$ cat src/rtl/seg7_scan_decoder.sv
// Passive monitor for a multiplexed 7-segment bus: settles, decodes and frames the digits being shown.
// Latency: capture STABLE_CYCLES-1 edges after the FSM first sees a pattern, frame one edge later; no backpressure (observer only).
module seg7_scan_decoder #(
   parameter int NDIG          = 8,
   parameter int STABLE_CYCLES = 4
) (
   input  logic                clk,
   input  logic                rst,
   input  logic [NDIG-1:0]     an_in,
   input  logic [7:0]          seg_in,
   output logic [4*NDIG-1:0]   value,
   output logic [NDIG-1:0]     dp,
   output logic                frame_valid,
   output logic                frame_err,
   output logic                digit_stb
);

   localparam int         IW = (NDIG > 1) ? $clog2(NDIG) : 1;
   localparam logic [7:0] SC = 8'(STABLE_CYCLES);

   typedef enum logic [1:0] {IDLE, SETTLE, CAPTURED} state_t;

   state_t            state;
   logic [NDIG-1:0]   an_s, an_p;
   logic [7:0]        seg_s, seg_p;
   logic [7:0]        cnt;
   logic [NDIG-1:0]   seen, bad, shadow_dp;
   logic [4*NDIG-1:0] shadow;

   logic [IW-1:0]     idx;
   int unsigned       nlow;
   logic              sel;
   logic              changed;
   logic              capture;
   logic [3:0]        nib;
   logic              nib_ok;

   // A digit is selected only when exactly one anode is driven low.
   always_comb begin
      idx  = '0;
      nlow = 0;
      for (int i = 0; i < NDIG; i++) begin
         if (!an_s[i]) begin
            idx  = IW'(i);
            nlow = nlow + 1;
         end
      end
      sel = (nlow == 1);
   end

   assign changed = ({an_s, seg_s} != {an_p, seg_p});

   always_comb begin
      nib    = 4'h0;
      nib_ok = 1'b1;
      case ({1'b1, seg_s[6:0]})
         8'hC0: nib = 4'h0;
         8'hF9: nib = 4'h1;
         8'hA4: nib = 4'h2;
         8'hB0: nib = 4'h3;
         8'h99: nib = 4'h4;
         8'h92: nib = 4'h5;
         8'h82: nib = 4'h6;
         8'hF8: nib = 4'h7;
         8'h80: nib = 4'h8;
         8'h90: nib = 4'h9;
         8'h88: nib = 4'hA;
         8'h83: nib = 4'hB;
         8'hC6: nib = 4'hC;
         8'hA1: nib = 4'hD;
         8'h86: nib = 4'hE;
         8'h8E: nib = 4'hF;
         default: nib_ok = 1'b0;
      endcase
   end

   // A fresh pattern counts as the first stable sample, so S=1 captures on the change itself.
   always_comb begin
      capture = 1'b0;
      if (changed)
         capture = sel && (SC == 8'd1);
      else if (state == SETTLE)
         capture = (cnt + 8'd1 == SC);
   end

   always_ff @(posedge clk) begin
      if (rst) begin
         state       <= IDLE;
         an_s        <= '0;
         an_p        <= '0;
         seg_s       <= '0;
         seg_p       <= '0;
         cnt         <= '0;
         seen        <= '0;
         bad         <= '0;
         shadow      <= '0;
         shadow_dp   <= '0;
         value       <= '0;
         dp          <= '0;
         frame_valid <= 1'b0;
         frame_err   <= 1'b0;
         digit_stb   <= 1'b0;
      end else begin
         an_s        <= an_in;
         seg_s       <= seg_in;
         an_p        <= an_s;
         seg_p       <= seg_s;
         digit_stb   <= capture;
         frame_valid <= &seen;

         if (changed) begin
            if (!sel) begin
               state <= IDLE;
               cnt   <= '0;
            end else begin
               state <= capture ? CAPTURED : SETTLE;
               cnt   <= 8'd1;
            end
         end else if (state == SETTLE) begin
            cnt <= cnt + 8'd1;
            if (capture)
               state <= CAPTURED;
         end

         // Completion publishes the old shadow; a same-edge capture lands in the new frame.
         if (&seen) begin
            value     <= shadow;
            dp        <= shadow_dp;
            frame_err <= |bad;
            seen      <= '0;
            bad       <= '0;
         end
         if (capture) begin
            seen[idx]                  <= 1'b1;
            bad[idx]                   <= ~nib_ok;
            shadow[{idx, 2'b00} +: 4]  <= nib;
            shadow_dp[idx]             <= ~seg_s[7];
         end
      end
   end

endmodule
$ cat config.mk
export PLATFORM = ihp-sg13g2
export DESIGN_NAME = seg7_scan_decoder
export DESIGN_NICKNAME = d
export VERILOG_FILES = /design/src/rtl/seg7_scan_decoder.sv
export SDC_FILE = /design/constraint.sdc
export NUM_CORES = 1
export LEC_CHECK = 0
export BUFFER_PORTS_ARGS = -buffer_cell sg13g2_buf_2
export CAP_MARGIN = 20
export CORE_AREA = 20 20 176 179
export CTS_BUF_LIST = sg13g2_buf_8
export CTS_CLUSTER_SIZE = 7
export DETAILED_ROUTE_END_ITERATION = 10
export DIE_AREA = 0 0 196 199
export PLACE_DENSITY = 0.7
export SKIP_LAST_GASP = 1
export SLEW_MARGIN = 5
export SYNTH_ARGS = -nofsm -noshare
export SYNTH_HDL_FRONTEND = slang
export SYNTH_SLANG_ARGS = --single-unit
$ cat constraint.sdc
create_clock -name clk -period 1.8 [get_ports clk]
set_input_delay 0.54 -clock clk [delete_from_list [all_inputs] [get_ports clk]]
set_output_delay 0.54 -clock clk [all_outputs]
set_load 0.005 [all_outputs]
$ cat ihp-sg13g2_excerpts/config.mk
# From ihp-sg13g2/config.mk (excerpt)
# The design's config.mk overrides what is set with ?=.
export DONT_USE_CELLS += \
sg13g2_lgcp_1 \
sg13g2_sighold \
sg13g2_slgcp_1 \
sg13g2_dfrbp_2
export IO_PLACER_V ?= Metal2
export IO_PLACER_H ?= Metal3
export MIN_ROUTING_LAYER    ?= Metal2
export MAX_ROUTING_LAYER    ?= Metal5
$ cat ihp-sg13g2_excerpts/tech.lef
# From ihp-sg13g2/lef/sg13g2_tech.lef (excerpt)
LAYER Metal1
  TYPE ROUTING ;
  DIRECTION HORIZONTAL ;
  PITCH 0.42 ;
  WIDTH 0.16 ;
END Metal1
LAYER Metal2
  TYPE ROUTING ;
  DIRECTION VERTICAL ;
  PITCH 0.48 ;
  WIDTH 0.20 ;
END Metal2
LAYER Metal3
  TYPE ROUTING ;
  DIRECTION HORIZONTAL ;
  PITCH 0.42 ;
  WIDTH 0.20 ;
END Metal3
LAYER Metal4
  TYPE ROUTING ;
  DIRECTION VERTICAL ;
  PITCH 0.48 ;
  WIDTH 0.20 ;
END Metal4
LAYER Metal5
  TYPE ROUTING ;
  DIRECTION HORIZONTAL ;
  PITCH 0.42 ;
  WIDTH 0.20 ;
END Metal5
# From ihp-sg13g2/lef/sg13g2_stdcell.lef (excerpt)
SITE CoreSite
  CLASS CORE ;
  SIZE 0.48 BY 3.78 ;
END CoreSite
$ cat ihp-sg13g2_excerpts/setRC.tcl
# From ihp-sg13g2/setRC.tcl (excerpt)
# Resistance in kohm and capacitance in pF, per um of wire. Final timing uses extracted values instead.
set_layer_rc -layer Metal2 -resistance 2.53519E-03 -capacitance 1.69121E-04
set_layer_rc -layer Metal3 -resistance 1.54329E-03 -capacitance 1.82832E-04
set_layer_rc -layer Metal4 -resistance 6.31424E-04 -capacitance 1.66454E-04
set_layer_rc -layer Metal5 -resistance 6.84051E-04 -capacitance 8.57431E-05
set_wire_rc -signal -resistance 2.07259E-03 -capacitance 1.73072E-04
set_wire_rc -clock -resistance 2.48603E-03 -capacitance 1.44812E-04
$ cat ihp-sg13g2_excerpts/cells.lib
/* Excerpt of the cell library that the flow read, with its values unchanged. It holds, for a
   selection of cell families, the type with the most instances after synthesis of run 1. It also
   covers part of the worst setup path after layout of run 1. Some of that path's arcs have their
   delay table, with only the index points near the path's slews and loads. Where several tables fit
   an arc's edges, the slowest sets its delay; tables that set no delay on this path are left out.
   The other tables are samples, cut to their first index points. Everything else is left out. */
/* ihp-sg13g2/lib/sg13g2_stdcell_typ_1p20V_25C.lib */
library (sg13g2_stdcell_typ_1p20V_25C) {
  delay_model : table_lookup;
  capacitive_load_unit (1,pf);
  leakage_power_unit : "1pW";
  time_unit : "1ns";
  voltage_unit : "1V";
  nom_temperature : 25;
  nom_voltage : 1.2;
  operating_conditions (sg13g2_stdcell_typ_1p20V_25C) {
    process : 1;
    temperature : 25;
    voltage : 1.2;
  }
  lu_table_template (TIMING_DELAY_7x7ds1) {
    variable_1 : input_net_transition;
    variable_2 : total_output_net_capacitance;
  }
  power_lut_template (passive_POWER_7x1ds1) {
    variable_1 : input_transition_time;
  }
  cell (sg13g2_a21oi_1) {
    area : 9.072;
    cell_leakage_power : 114.477;
    pin (Y) {
      direction : "output";
      function : "!((A1*A2)+B1)";
      max_capacitance : 0.3;
      timing () {
        related_pin : "A1";
        timing_sense : negative_unate;
        timing_type : combinational;
        cell_fall (TIMING_DELAY_7x7ds1) {
          index_1 ("0.0186, 0.0966, 0.174");
          index_2 ("0.001, 0.0234, 0.039");
          values ( \
            "0.0394872, 0.134277, 0.198303", \
            "0.0686326, 0.176287, 0.240891", \
            "0.0868663, 0.213236, 0.281434" \
          );
        }
      }
    }
    pin (A1) {
      direction : "input";
      capacitance : 0.00301392;
    }
    pin (A2) {
      direction : "input";
      capacitance : 0.00304949;
    }
    pin (B1) {
      direction : "input";
      capacitance : 0.00287829;
    }
  }
  cell (sg13g2_buf_1) {
    area : 7.2576;
    pin (X) {
      direction : "output";
      function : "A";
      max_capacitance : 0.3;
      timing () {
        related_pin : "A";
        timing_sense : positive_unate;
        timing_type : combinational;
        cell_fall (TIMING_DELAY_7x7ds1) {
          index_1 ("0.0186, 0.0966, 0.174");
          index_2 ("0.001, 0.0234, 0.039");
          values ( \
            "0.0526983, 0.107891, 0.142774", \
            "0.0854813, 0.142136, 0.177085", \
            "0.105421, 0.163464, 0.198522" \
          );
        }
      }
    }
    pin (A) {
      direction : "input";
      capacitance : 0.00226339;
    }
  }
  cell (sg13g2_dfrbpq_1) {
    area : 48.9888;
    cell_leakage_power : 510.516;
    pin (Q) {
      direction : "output";
      function : "IQ";
      max_capacitance : 0.3;
      timing () {
        related_pin : "CLK";
        timing_sense : non_unate;
        timing_type : rising_edge;
        cell_fall (TIMING_DELAY_7x7ds1) {
          index_1 ("0.0186, 0.0966");
          index_2 ("0.001, 0.0234, 0.039");
          values ( \
            "0.154285, 0.209118, 0.243731", \
            "0.191894, 0.246853, 0.281603" \
          );
        }
      }
    }
    pin (CLK) {
      direction : "input";
      capacitance : 0.00276968;
      internal_power () {
        rise_power (passive_POWER_7x1ds1) {
          index_1 ("0.0186, 0.0966");
          values ( \
            "0.0110468, 0.0106605" \
          );
        }
      }
    }
    pin (D) {
      direction : "input";
      capacitance : 0.00141962;
    }
    pin (RESET_B) {
      direction : "input";
      capacitance : 0.00508666;
    }
    ff (IQ,IQN) {
      clear : "RESET_B'";
      clocked_on : "CLK";
      next_state : "D";
    }
  }
  cell (sg13g2_nand2_1) {
    area : 7.2576;
    cell_leakage_power : 81.2456;
    pin (Y) {
      direction : "output";
      function : "!(A*B)";
      max_capacitance : 0.3;
      timing () {
        related_pin : "B";
        timing_sense : negative_unate;
        timing_type : combinational;
        cell_rise (TIMING_DELAY_7x7ds1) {
          index_1 ("0.0186, 0.0966, 0.174");
          index_2 ("0.001, 0.0234");
          values ( \
            "0.0264791, 0.090237", \
            "0.0522366, 0.133473", \
            "0.0659379, 0.1681" \
          );
        }
      }
    }
    pin (A) {
      direction : "input";
      capacitance : 0.00288593;
    }
    pin (B) {
      direction : "input";
      capacitance : 0.00297812;
    }
  }
  cell (sg13g2_nor4_1) {
    area : 10.8864;
    pin (Y) {
      direction : "output";
      function : "!(A+B+C+D)";
      max_capacitance : 0.3;
      timing () {
        related_pin : "B";
        timing_sense : negative_unate;
        timing_type : combinational;
        cell_rise (TIMING_DELAY_7x7ds1) {
          index_1 ("0.0186, 0.0966");
          index_2 ("0.001, 0.0234");
          values ( \
            "0.110973, 0.377816", \
            "0.136035, 0.404107" \
          );
        }
      }
    }
    pin (A) {
      direction : "input";
      capacitance : 0.00298675;
    }
    pin (B) {
      direction : "input";
      capacitance : 0.003003;
    }
    pin (C) {
      direction : "input";
      capacitance : 0.00297233;
    }
    pin (D) {
      direction : "input";
      capacitance : 0.00283259;
    }
  }
  cell (sg13g2_or4_1) {
    area : 14.5152;
    pin (X) {
      direction : "output";
      function : "(A+B+C+D)";
      max_capacitance : 0.3;
      timing () {
        related_pin : "C";
        timing_sense : positive_unate;
        timing_type : combinational;
        cell_fall (TIMING_DELAY_7x7ds1) {
          index_1 ("0.0966, 0.174");
          index_2 ("0.001, 0.0234, 0.039");
          values ( \
            "0.191865, 0.279143, 0.320768", \
            "0.213231, 0.301363, 0.343039" \
          );
        }
      }
    }
    pin (A) {
      direction : "input";
      capacitance : 0.00258785;
    }
    pin (B) {
      direction : "input";
      capacitance : 0.00249715;
    }
    pin (C) {
      direction : "input";
      capacitance : 0.00246439;
    }
    pin (D) {
      direction : "input";
      capacitance : 0.00238229;
    }
  }
  cell (sg13g2_xor2_1) {
    area : 14.5152;
    pin (X) {
      direction : "output";
      function : "(A^B)";
      max_capacitance : 0.3;
      timing () {
        related_pin : "A";
        timing_sense : positive_unate;
        timing_type : combinational;
        when : "!B";
        cell_fall (TIMING_DELAY_7x7ds1) {
          index_1 ("0.0966, 0.174");
          index_2 ("0.001, 0.0234, 0.039");
          values ( \
            "0.116582, 0.179129, 0.214719", \
            "0.136023, 0.200303, 0.236138" \
          );
        }
      }
    }
    pin (A) {
      direction : "input";
      capacitance : 0.00574527;
    }
    pin (B) {
      direction : "input";
      capacitance : 0.00513561;
    }
  }
}
* Use of the excerpt's cells after synthesis of run 1
Cells by type:
- dfrbpq_1 | count 141, area of all instances 6907.4 sq um
- nand2_1 | count 126, area of all instances 914.5 sq um
- a21oi_1 | count 83, area of all instances 753.0 sq um
- buf_1 | count 38, area of all instances 275.8 sq um
- xor2_1 | count 20, area of all instances 290.3 sq um
- or4_1 | count 10, area of all instances 145.2 sq um
- nor4_1 | count 10, area of all instances 108.9 sq um
- types not in the excerpt (23) | count 245, area of all instances 2465.7 sq um
- all cells | count 673, area of all instances 11860.7 sq um

* Cell delays on the worst setup path of the routed design of run 1
Loads are pin plus wire capacitance. Wire resistance can move a delay away from a plain table lookup.
Launch: path kind register to register, launch clock arrival 0.3017 ns
Arc by arc:
- dfrbpq_1 | timing arc CLK -> Q, edges rise -> fall, input wire delay 0.0000 ns, slew at the input 0.0238 ns, load 0.0376 pF, arc delay 0.2427 ns, output arrival 0.5445 ns
- xor2_1 | timing arc A -> X, edges fall -> fall, input wire delay 0.0003 ns, slew at the input 0.1202 ns, load 0.0038 pF, arc delay 0.1303 ns, output arrival 0.6750 ns
- nor4_1 | timing arc B -> Y, edges fall -> rise, input wire delay 0.0000 ns, slew at the input 0.0582 ns, load 0.0047 pF, arc delay 0.1674 ns, output arrival 0.8424 ns
- nand4_1 | timing arc B -> Y, edges rise -> fall, input wire delay 0.0000 ns, slew at the input 0.1395 ns, load 0.0069 pF, arc delay 0.1572 ns, output arrival 0.9997 ns
- buf_1 | timing arc A -> X, edges fall -> fall, input wire delay 0.0000 ns, slew at the input 0.1269 ns, load 0.0371 pF, arc delay 0.1808 ns, output arrival 1.1806 ns
- or4_1 | timing arc C -> X, edges fall -> fall, input wire delay 0.0005 ns, slew at the input 0.1206 ns, load 0.0162 pF, arc delay 0.2577 ns, output arrival 1.4388 ns
- buf_1 | timing arc A -> X, edges fall -> fall, input wire delay 0.0003 ns, slew at the input 0.0857 ns, load 0.0302 pF, arc delay 0.1521 ns, output arrival 1.5912 ns
- buf_1 | timing arc A -> X, edges fall -> fall, input wire delay 0.0008 ns, slew at the input 0.0996 ns, load 0.0116 pF, arc delay 0.1130 ns, output arrival 1.7049 ns
- nand2_1 | timing arc B -> Y, edges fall -> rise, input wire delay 0.0001 ns, slew at the input 0.0461 ns, load 0.0055 pF, arc delay 0.0497 ns, output arrival 1.7548 ns
- a21oi_1 | timing arc A1 -> Y, edges rise -> fall, input wire delay 0.0001 ns, slew at the input 0.0398 ns, load 0.0050 pF, arc delay 0.0651 ns, output arrival 1.8200 ns
At the end point: data arrival time 1.8200 ns, required time 1.9773 ns, path slack 0.1573 ns

==> impl_results.md, run 1 <==
* Area of the placeable core at 24,100 sq um
* Total of cells resized after clock tree synthesis at 0
* Top flip-flop cell by instance count after synthesis: dfrbpq_1
* Filler Cell Count at ~1,300
* CTS tree: done
* Maximum vdd ir drop at 4.26 mV
* Critical path data required time at 1.98 ns
* Post-Synthesis Cells at around 670
* Total negative slack at 0 ns
* Worst endpoint data arrival time at 1.82 ns
* Critical Path Sink Type: flip-flop
* #FFs+latches synth at 141
* Router iterations before antenna repair at 4
* Rel. slew slack at 86.0%
* Wire length of the first global-routing pass at 32.8 mm
* Number of pins exceeding their max-slew limit in the final report at 0
* Initial antenna violation count at 0
* Outcome: complete, but fails checks
* Maximum operating frequency at 609 MHz
* Number of buffers inserted during clock tree synthesis at 49
* Clock Sink Count at 141
* Synthesis Warnings at 1
* Portion of synthesized cell area occupied by the leading cell type at between 50% and 60%
* Clock slew at reported path FFs at ~0.030 ns
* Total Routing Usage GR at approximately 7.1%
* Taps Inserted at 0
* Setup repair after global routing missed its margin: no
* Leakage power summed over all cells at 669 nW
* Slew @ Worst Pin at 0.351 ns
* Remaining global-route overflow at 0
* Number of placement rows at 41
* HPWL after DPL at 15.0 mm
* Wire length reported by the detailed router at between 15 and 20 mm
* Number of buffers between clock root and the deepest sink at 3
* Starting DRC count in detailed routing at between 200 and 300
* Count leader, synth: dfrbpq_1
* Max-fanout violation count at 1
* Post-synth top area cell: dfrbpq_1
* Worst Path Max Fanout at 8
* Final antenna-violating net count at 0
* Share of cells above drive strength 1 at 12.3%
* Max_cap viols at 0
* Synth Cell Area at 11,900 sq um
* Via Count at 5,021
* Area added between synthesis and finish at 22.7%
* Number of hold-slack violations in the final timing report at 0
* Violations in the final reports: max-fanout violations
* Share of the synthesized netlist area taken by xor and xnor gates at 3.30%
* Top post-synthesis cells by area: dfrbpq_1 (58%), nand2_1 (7.7%), a21oi_1 (6.3%)
* Die extent in x at 196 um
* Tmin final at 1.64 ns
* Die outline height at between 150 and 200 um
* Wire length per cell after detailed routing at 21.1 um
* Starting density of the core at 49.2%
* Pin count of the biggest net entering global routing at 17
* Top cells by count, synth: dfrbpq_1 (141), nand2_1 (126), a21oi_1 (83)
* Cts-stage hold buffer count at 0
* Part of the cycle the worst path needs at around 91%
* Worst clock skew on the final layout at 0.00939 ns
* Portion of the post-synthesis area used by sequential elements at 58.2%
* Area fraction in compound gates after synthesis at 8.55%
* Number of vias per cell after detailed routing at between 5 and 6
* Routability Congestion at 0.502
* Final net count at approximately 950
* Category of the most critical setup path: flip-flop to flip-flop
* Latest clock arrival within the worst-skew pair at 0.31 ns
* Diode insertion count for antenna repair at 0
* Combined flip-flop and latch cell area at roughly 6900 sq um
* Via count of the first global-routing pass at 5,284
* Buffers on Ports at 60
* Die Outline Area at 39,000 sq um
* Total power at 7.52 mW
* Crit path launch type: flip-flop
* Simple-gate share of the synthesized area at between 20 and 25%
* Setup violation total in the final timing report at 0
* DRC viols at 0
* Multi-input combinational cell area at approximately 4200 sq um
* Top-level I/O count at just over 60
* Total number of H-tree levels at 5
* Path class of the lowest-slack min-delay path: flip-flop to flip-flop
* Largest family of logic cells by synthesized area: simple AND/OR/NAND/NOR gates
* Average instance area after synthesis at 17.6 sq um
* Synth cell types at 30
* Clock Root Buffer: buf_8
* Ratio of total power to cell area at around 520 nW/um^2
* Share of synthesized area spent on multiplexers at 1.07%
[report_power, final]
group	total [mW]	internal, mW	switching, mW
logic	0.202	0.0674	0.134
clock network	3.02	2.01	1.01
registers	4.30	4.28	0.0217
total	7.52	6.36	1.17
[repair_timing]
item	4_1_cts	5_1_grt
setup buffers	0	5
endpoints found under the setup margin	0	5
hold endpoints to repair	0	0
[final timing paths]
kind                                   end  depth (start not counted)  startpoint  slack (ns)
worst max-delay path            shadow[11]                          9     an_s[6]        0.16
worst max register to register  shadow[11]                          9     an_s[6]        0.16
worst min register to register      bad[5]                          2      bad[5]        0.29
worst min-delay path                bad[5]                          2      bad[5]        0.29
[logic make-up (layout without fill, tap and decap cells)]
group / Yosys count / in the layout
flops: 141 / 141
simple gates: 308 / 308
mux: 7 / 7
compound gates: 109 / 109
buf+inv: 80 / 213
xor+xnor: 27 / 27
other cells: 1 / 141
[registers in the layout, indices dropped and copies added (netlist names)]
| register | cells |
|---|---|
| value | 32 |
| frame_valid | 1 |
| seen | 8 |
| cnt | 8 |
| shadow_dp | 8 |
| an_s | 8 |
| seg_p | 8 |
| dp | 8 |
| bad | 8 |
| shadow | 32 |
| seg_s | 8 |
| frame_err | 1 |
| an_p | 8 |
| state | 2 |
| digit_stb | 1 |
[cells in the final DEF (no fill, tap or decap), drive strengths merged, types with 10 or more instances in the layout]
master  instances
buf           184
dfrbpq        141
tiehi         141
nand2         126
a21oi          83
nor2           38
nor2b          38
inv            29
nand2b         23
xor2           20
o21ai          18
nand3          14
nand4          12
or2            10
or4            10
nor4           10
[cell type report]
type | count | area share (%)
clock buffers | 49 | 7.94
clock inverters | 13 | 0.486
inverters | 16 | 0.598
multi-input cells | 451 | 28.8
flip-flops and latches | 141 | 47.5
tie cells | 141 | 7.03
repair buffers | 135 | 7.68
[critical path, cell delays in order (launching register included)]
cell and delay [ns]:
dfrbpq_1 0.24, xor2_1 0.13, nor4_1 0.17, nand4_1 0.16
buf_1 0.18, or4_1 0.26, buf_1 0.15, buf_1 0.11
nand2_1 0.05, a21oi_1 0.07
[through the flow]
stage / area (sq um) / cells / worst slack (ns) / utilization, % / hold WS, ns
detailed placement: 13300 / 879 / 0.134 / 55.1 / 0.282
global route: 14600 / 946 / 0.0152 / 60.4 / 0.307
finish: 14600 / 946 / 0.157 / 60.4 / 0.289
global placement: 13300 / 879 / 0.201 / 55.1 / 0.277
CTS: 14500 / 941 / 0.125 / 60.2 / 0.290
floorplan: 12900 / 813 / 0.391 / - / 0.266
[routing by layer]
metal / global-route usage (%) / routed length [um]
Metal2: 19.2 / 11500
Metal3: 10.3 / 7880
Metal4: 0.0576 / 576
Metal5: 0 / 0
Note: power is estimated with default switching activity, not from simulation.
==> run 2: changes to the inputs <==
--- a/config.mk
+++ b/config.mk
@@ -8,13 +8,14 @@
 export BUFFER_PORTS_ARGS = -buffer_cell sg13g2_buf_2
 export CAP_MARGIN = 20
 export CORE_AREA = 20 20 176 179
-export CTS_BUF_LIST = sg13g2_buf_8
+export CTS_BUF_LIST = sg13g2_buf_16
 export CTS_CLUSTER_SIZE = 7
 export DETAILED_ROUTE_END_ITERATION = 10
 export DIE_AREA = 0 0 196 199
 export PLACE_DENSITY = 0.7
+export SKIP_CTS_REPAIR_TIMING = 1
 export SKIP_LAST_GASP = 1
-export SLEW_MARGIN = 5
+export SLEW_MARGIN = 20
 export SYNTH_ARGS = -nofsm -noshare
 export SYNTH_HDL_FRONTEND = slang
 export SYNTH_SLANG_ARGS = --single-unit
==> run 2 against run 1 <==
The run still ends with max-fanout violations unresolved. Hold slack about the same. Sequential power about the same. Wire length increased by 4.0%. Critical path type unchanged.
==> impl_results.md, run 2 (synthesis results as in run 1) <==
* CP delay by family, top: simple AND/OR/NAND/NOR gates
* Highest-count cells in the layout ignoring fill and taps: dfrbpq_1 (141), tiehi (141), nand2_1 (126)
* Metal3 wirelength from detailed routing at 8.02 mm
* Max_cap viols at 0
* Critical Path Sink Type: flip-flop
* Critical path data required time at 1.96 ns
* Wire length of the first global-routing pass at 34.0 mm
* Number of pins exceeding their max-slew limit in the final report at 0
* Area added between synthesis and finish at 31.3%
* Worst reg2reg path depth at 9
* Latest clock arrival within the worst-skew pair at between 0.2 and 0.3 ns
* Top-level I/O count at 61
* Largest stage delay on the critical path at 0.26 ns
* Part of the cycle the worst path needs at between 90 and 100%
* Die outline height at between 150 and 200 um
* Cell area after placement at 13,300 sq um
* Registers with the most flip-flops: shadow x32, value x32
* Cell total after placement at slightly below 900
* Length of routed wiring on Metal2 at 12.2 mm
* Setup repair after global routing missed its margin: no
* Number of hold-slack violations in the final timing report at 0
* Maximum operating frequency at 598 MHz
* CTS tree: done
* Clock slew at reported path FFs at roughly 0.02 ns
* Maximum vdd ir drop at ~11 mV
* Via Count at 5,066
* Final antenna-violating net count at 0
* Outcome: complete, but fails checks
* Worst clock skew on the final layout at 0.00883 ns
* Category of the most critical setup path: flip-flop to flip-flop
* Total Routing Usage GR at 7.41%
* Router iterations before antenna repair at 4
* Number of cells on the critical path at 9
* Rel. slew slack at 86.3%
* Buffers on Ports at 60
* Hold EP: bad[4]
* Area of the placeable core at 24,100 sq um
* Metal4 routed wirelength at roughly 500 um
* Share of cells above drive strength 1 at 12.2%
* Tmin final at 1.67 ns
* DRC viols at 0
* Worst hold margin at between 0.2 and 0.3 ns
* Minimum setup slack in the final design at 0.129 ns
* Wire length per cell after detailed routing at 22.0 um
* Worst-path cell chain: xor2_1, nor4_1, nand4_1, buf_1, or4_1, buf_1, buf_1, nand2_1, a21oi_1
* Ratio of total power to cell area at 630 nW/um^2
* Pin count of the biggest net entering global routing at 17
* Total power at 9.82 mW
* Number of cells traversed by the worst hold path at 2
* Total negative slack at 0 ns
* Setup slack of the most critical reg-to-reg path at 0.13 ns
* Number of vias per cell after detailed routing at 5.38
* Most frequent cell on the critical path: buf_1
* Die Outline Area at 39,000 sq um
* Share of the core filled with cells at around 65%
* Taps Inserted at 0
* Worst slack after detailed placement at 0.134 ns
* Die extent in x at 196 um
* Clock Root Buffer: buf_16
* Number of placement rows at 41
* Endpoint of the lowest-slack register-to-register path: shadow[11]
* Starting DRC count in detailed routing at 296
* Slew @ Worst Pin at around 0.34 ns
* Final net count at 949
* Beginning of the worst hold path: bad[4]
* Violations in the final reports: max-fanout violations
* Clock Sink Count at 141
* Non-Filler Cell Area, Final at 15,600 sq um
* Remaining global-route overflow at 0
* Path class of the lowest-slack min-delay path: flip-flop to flip-flop
* Setup violation total in the final timing report at 0
* Non-filler cells in the finished layout at 942
* Max-fanout violation count at 1
* Initial antenna violation count at 0
* Wire length reported by the detailed router at 20.8 mm
* Crit path launch type: flip-flop
* Cell type of the slowest stage on the worst timing path: or4_1
* Diode insertion count for antenna repair at 0
* HPWL after DPL at ~15 mm
* Via count of the first global-routing pass at 5,325
* Buf+Inv Stages, Crit Path at 3
* Worst Path Max Fanout at 8
* Worst endpoint data arrival time at 1.83 ns
* Number of buffers between clock root and the deepest sink at 3
* Number of buffers inserted during clock tree synthesis at 49
* Leakage power summed over all cells at 645 nW
* Launch point of the worst reg-to-reg path: an_s[6]
* Routability Congestion at 0.502
* Starting density of the core at approximately 50%
* Total number of H-tree levels at 5
-- run 2: area by class of cell --
type / instances / area [sq um]
Clock buffer: 49 / 2220
Clock inverter: 13 / 70.8
Fill cell: 1165 / 8520
Inverter: 16 / 87.1
Multi-Input combinational cell: 451 / 4190
Sequential cell: 141 / 6910
Tie cell: 141 / 1020
Timing Repair Buffer: 131 / 1070
-- run 2: worst max path at each step --
stage / from / slack (ns) / to
4_1_cts: seg_s[4] / 0.12 / shadow[1]
2_1_floorplan: seg_s[4] / 0.39 / shadow[23]
6_report: an_s[6] / 0.13 / shadow[11]
5_1_grt: an_s[6] / 0.0002 / shadow[4]
3_3_place_gp: an_s[6] / 0.20 / shadow[4]
3_5_place_dp: an_s[6] / 0.13 / shadow[7]
-- run 2: power breakdown --
group | internal (mW) | total, mW | switching, mW
combinational | 0.0674 | 0.202 | 0.134
sequential | 4.28 | 4.31 | 0.0222
clock | 3.96 | 5.31 | 1.35
-- run 2: per-layer routing --
metal / track usage, % / share of wire (%) / vias up
Metal5: 0 / 0 / -
Metal2: 20.6 / 59 / 2269
Metal1: - / - / 2707
Metal3: 10.3 / 39 / 90
Metal4: 0 / 2.5 / 0
-- run 2: tightest hold or removal path: stages, from the launching register on --
cell and delay [ns]:
dfrbpq_1 0.17, nand3_1 0.04, o21ai_1 0.04
==> run 3: changes to the inputs <==
--- a/config.mk
+++ b/config.mk
@@ -7,12 +7,12 @@
 export LEC_CHECK = 0
 export BUFFER_PORTS_ARGS = -buffer_cell sg13g2_buf_2
 export CAP_MARGIN = 20
-export CORE_AREA = 20 20 176 179
+export CORE_AREA = 20 20 146 198
 export CTS_BUF_LIST = sg13g2_buf_16
 export CTS_CLUSTER_SIZE = 7
 export DETAILED_ROUTE_END_ITERATION = 10
-export DIE_AREA = 0 0 196 199
-export PLACE_DENSITY = 0.7
+export DIE_AREA = 0 0 166 218
+export PLACE_DENSITY = 0.76
 export SKIP_CTS_REPAIR_TIMING = 1
 export SKIP_LAST_GASP = 1
 export SLEW_MARGIN = 20
==> run 3 against run 2 <==
The flow still finishes with violations (max-fanout violations). Global-route usage is 0.55 points higher. Hold slack worse by 0.0012 ns. Final cell count is 0.32% lower. Sequential share of layout area hardly changed. Core utilization is 6.6 points higher. Clock power hardly changed. Critical path depth is 1 higher.
==> impl_results.md, run 3 (synthesis results as in run 1) <==
* Registers with the most flip-flops: shadow x32, value x32
* Pin count of the biggest net entering global routing at 17
* CTS tree: done
* Wire length reported by the detailed router at 21.0 mm
* Wire length of the first global-routing pass at approximately 34 mm
* Maximum operating frequency at 590 MHz
* Beginning of the worst hold path: shadow[8]
* Number of buffers inserted during clock tree synthesis at 49
* Diode insertion count for antenna repair at 0
* Multi-input combinational cell area at 4210 sq um
* Violations in the final reports: max-fanout violations
* Total number of H-tree levels at 5
* Number of hold-slack violations in the final timing report at 0
* Number of placement rows at 46
* Leakage power summed over all cells at 507 nW
* Total Routing Usage GR at 7.96%
* Final net count at 946
* Highest-count cells in the layout ignoring fill and taps: tiehi (141), dfrbpq_1 (140), nand2_1 (126)
* Top-level I/O count at 61
* Number of buffers between clock root and the deepest sink at 3
* Buffers on Ports at 60
* Filler Cell Count at 973
* Starting density of the core at 54.2%
* Area added between synthesis and finish at 31.3%
* Number of pins exceeding their max-slew limit in the final report at 0
* Max_cap viols at 0
* Routability Congestion at 0.527
* Critical Path Sink Type: flip-flop
* Launch point of the worst reg-to-reg path: an_s[6]
* Total negative slack at 0 ns
* Worst Path Max Fanout at 8
* Remaining global-route overflow at 0
* Ratio of total power to cell area at 630 nW/um^2
* Via Count at 5,168
* Clock Sink Count at 141
* Router iterations before antenna repair at 5
* Wire length per cell after detailed routing at 22.4 um
* Combined flip-flop and latch cell area at between 6000 and 7000 sq um
* Clock slew at reported path FFs at 0.02 ns
* Final antenna-violating net count at 0
* Worst endpoint data arrival time at about 1.9 ns
* Die Outline Area at approximately 36,000 sq um
* HPWL after DPL at 15.1 mm
* DRC viols at 0
* Worst clock skew on the final layout at around 0.0080 ns
* Rel. slew slack at 86.5%
* Clock Root Buffer: buf_16
* Die extent in x at 166 um
* Taps Inserted at 0
* Area of the placeable core at 21,900 sq um
* Latest clock arrival within the worst-skew pair at around 0.28 ns
* Starting DRC count in detailed routing at approximately 350
* Number of vias per cell after detailed routing at 5.50
* Max-fanout violation count at 1
* Via count of the first global-routing pass at 5,074
* Initial antenna violation count at 0
* Outcome: complete, but fails checks
* Crit path launch type: flip-flop
* Share of cells above drive strength 1 at 12.7%
* Die outline height at 218 um
* Path class of the lowest-slack min-delay path: flip-flop to flip-flop
* Tmin final at 1.69 ns
* Part of the cycle the worst path needs at 94.1%
* Setup violation total in the final timing report at 0
* Commonest non-fill, non-tap cell in the layout: tiehi
* Start point of the critical path: an_s[6]
* Slew @ Worst Pin at about 0.34 ns
* Maximum vdd ir drop at 21.3 mV
* Critical path data required time at 1.95 ns
* Category of the most critical setup path: flip-flop to flip-flop
* Share of the core filled with cells at 71.2%
* Setup repair after global routing missed its margin: no
-- run 3: cell count changes in the layout (fill, tap and decap cells not counted) --
cell	delta
buf_1	-5
nor4_1	-1
nor4_2	+1
dfrbpq_2	+1
buf_4	-1
dfrbpq_1	-1
buf_2	+3
-- run 3: layout make-up --
type / instances / share of cell area, %
Timing Repair Buffer: 128 / 6.74
Sequential cell: 141 / 44.4
Inverter: 16 / 0.559
Tie cell: 141 / 6.57
Multi-Input combinational cell: 451 / 27.0
Clock buffer: 49 / 14.3
Clock inverter: 13 / 0.455
-- run 3: worst paths after layout --
| kind | to | slack, ns | depth (start not counted) |
|---|---|---|---|
| min | value[8] | 0.29 | 2 |
| max | shadow[21] | 0.11 | 10 |
| max reg2reg | shadow[21] | 0.11 | 10 |
| min reg2reg | value[8] | 0.29 | 2 |
-- run 3: layer usage --
metal,vias up,wire (um),GRT usage [%]
Metal4,0,1150,0.137
Metal3,204,7450,10.0
Metal5,-,0,0
Metal2,2259,12400,23.4
Metal1,2705,-,-
-- run 3: power by group --
part / internal [mW] / switching [mW] / total (mW)
Clock: 3.96 / 1.34 / 5.30
Sequential: 4.28 / 0.0204 / 4.30
Combinational: 0.0680 / 0.137 / 0.205
Total: 8.31 / 1.50 / 9.81
-- run 3: worst max-delay path: stages (launching register included) --
cell and delay [ns]:
dfrbpq_1 0.25, xor2_1 0.13, nor4_1 0.18, nand4_1 0.13, buf_1 0.16, buf_1 0.11, or4_1 0.23, buf_1 0.15
buf_1 0.11, nand2_1 0.05, a21oi_1 0.07
-- run 3: through the flow --
step | setup slack [ns] | hold WS, ns | area, sq um | power (mW) | instances
6_report | 0.106 | 0.288 | 15600 | 9.81 | 939
3_5_place_dp | 0.108 | 0.280 | 13300 | 4.53 | 877
2_1_floorplan | 0.391 | 0.266 | 12900 | 4.48 | 813
5_1_grt | 0.0111 | 0.303 | 15600 | 10.0 | 939
4_1_cts | 0.0947 | 0.290 | 15600 | 9.84 | 939
3_3_place_gp | 0.162 | 0.277 | 13300 | 4.52 | 877
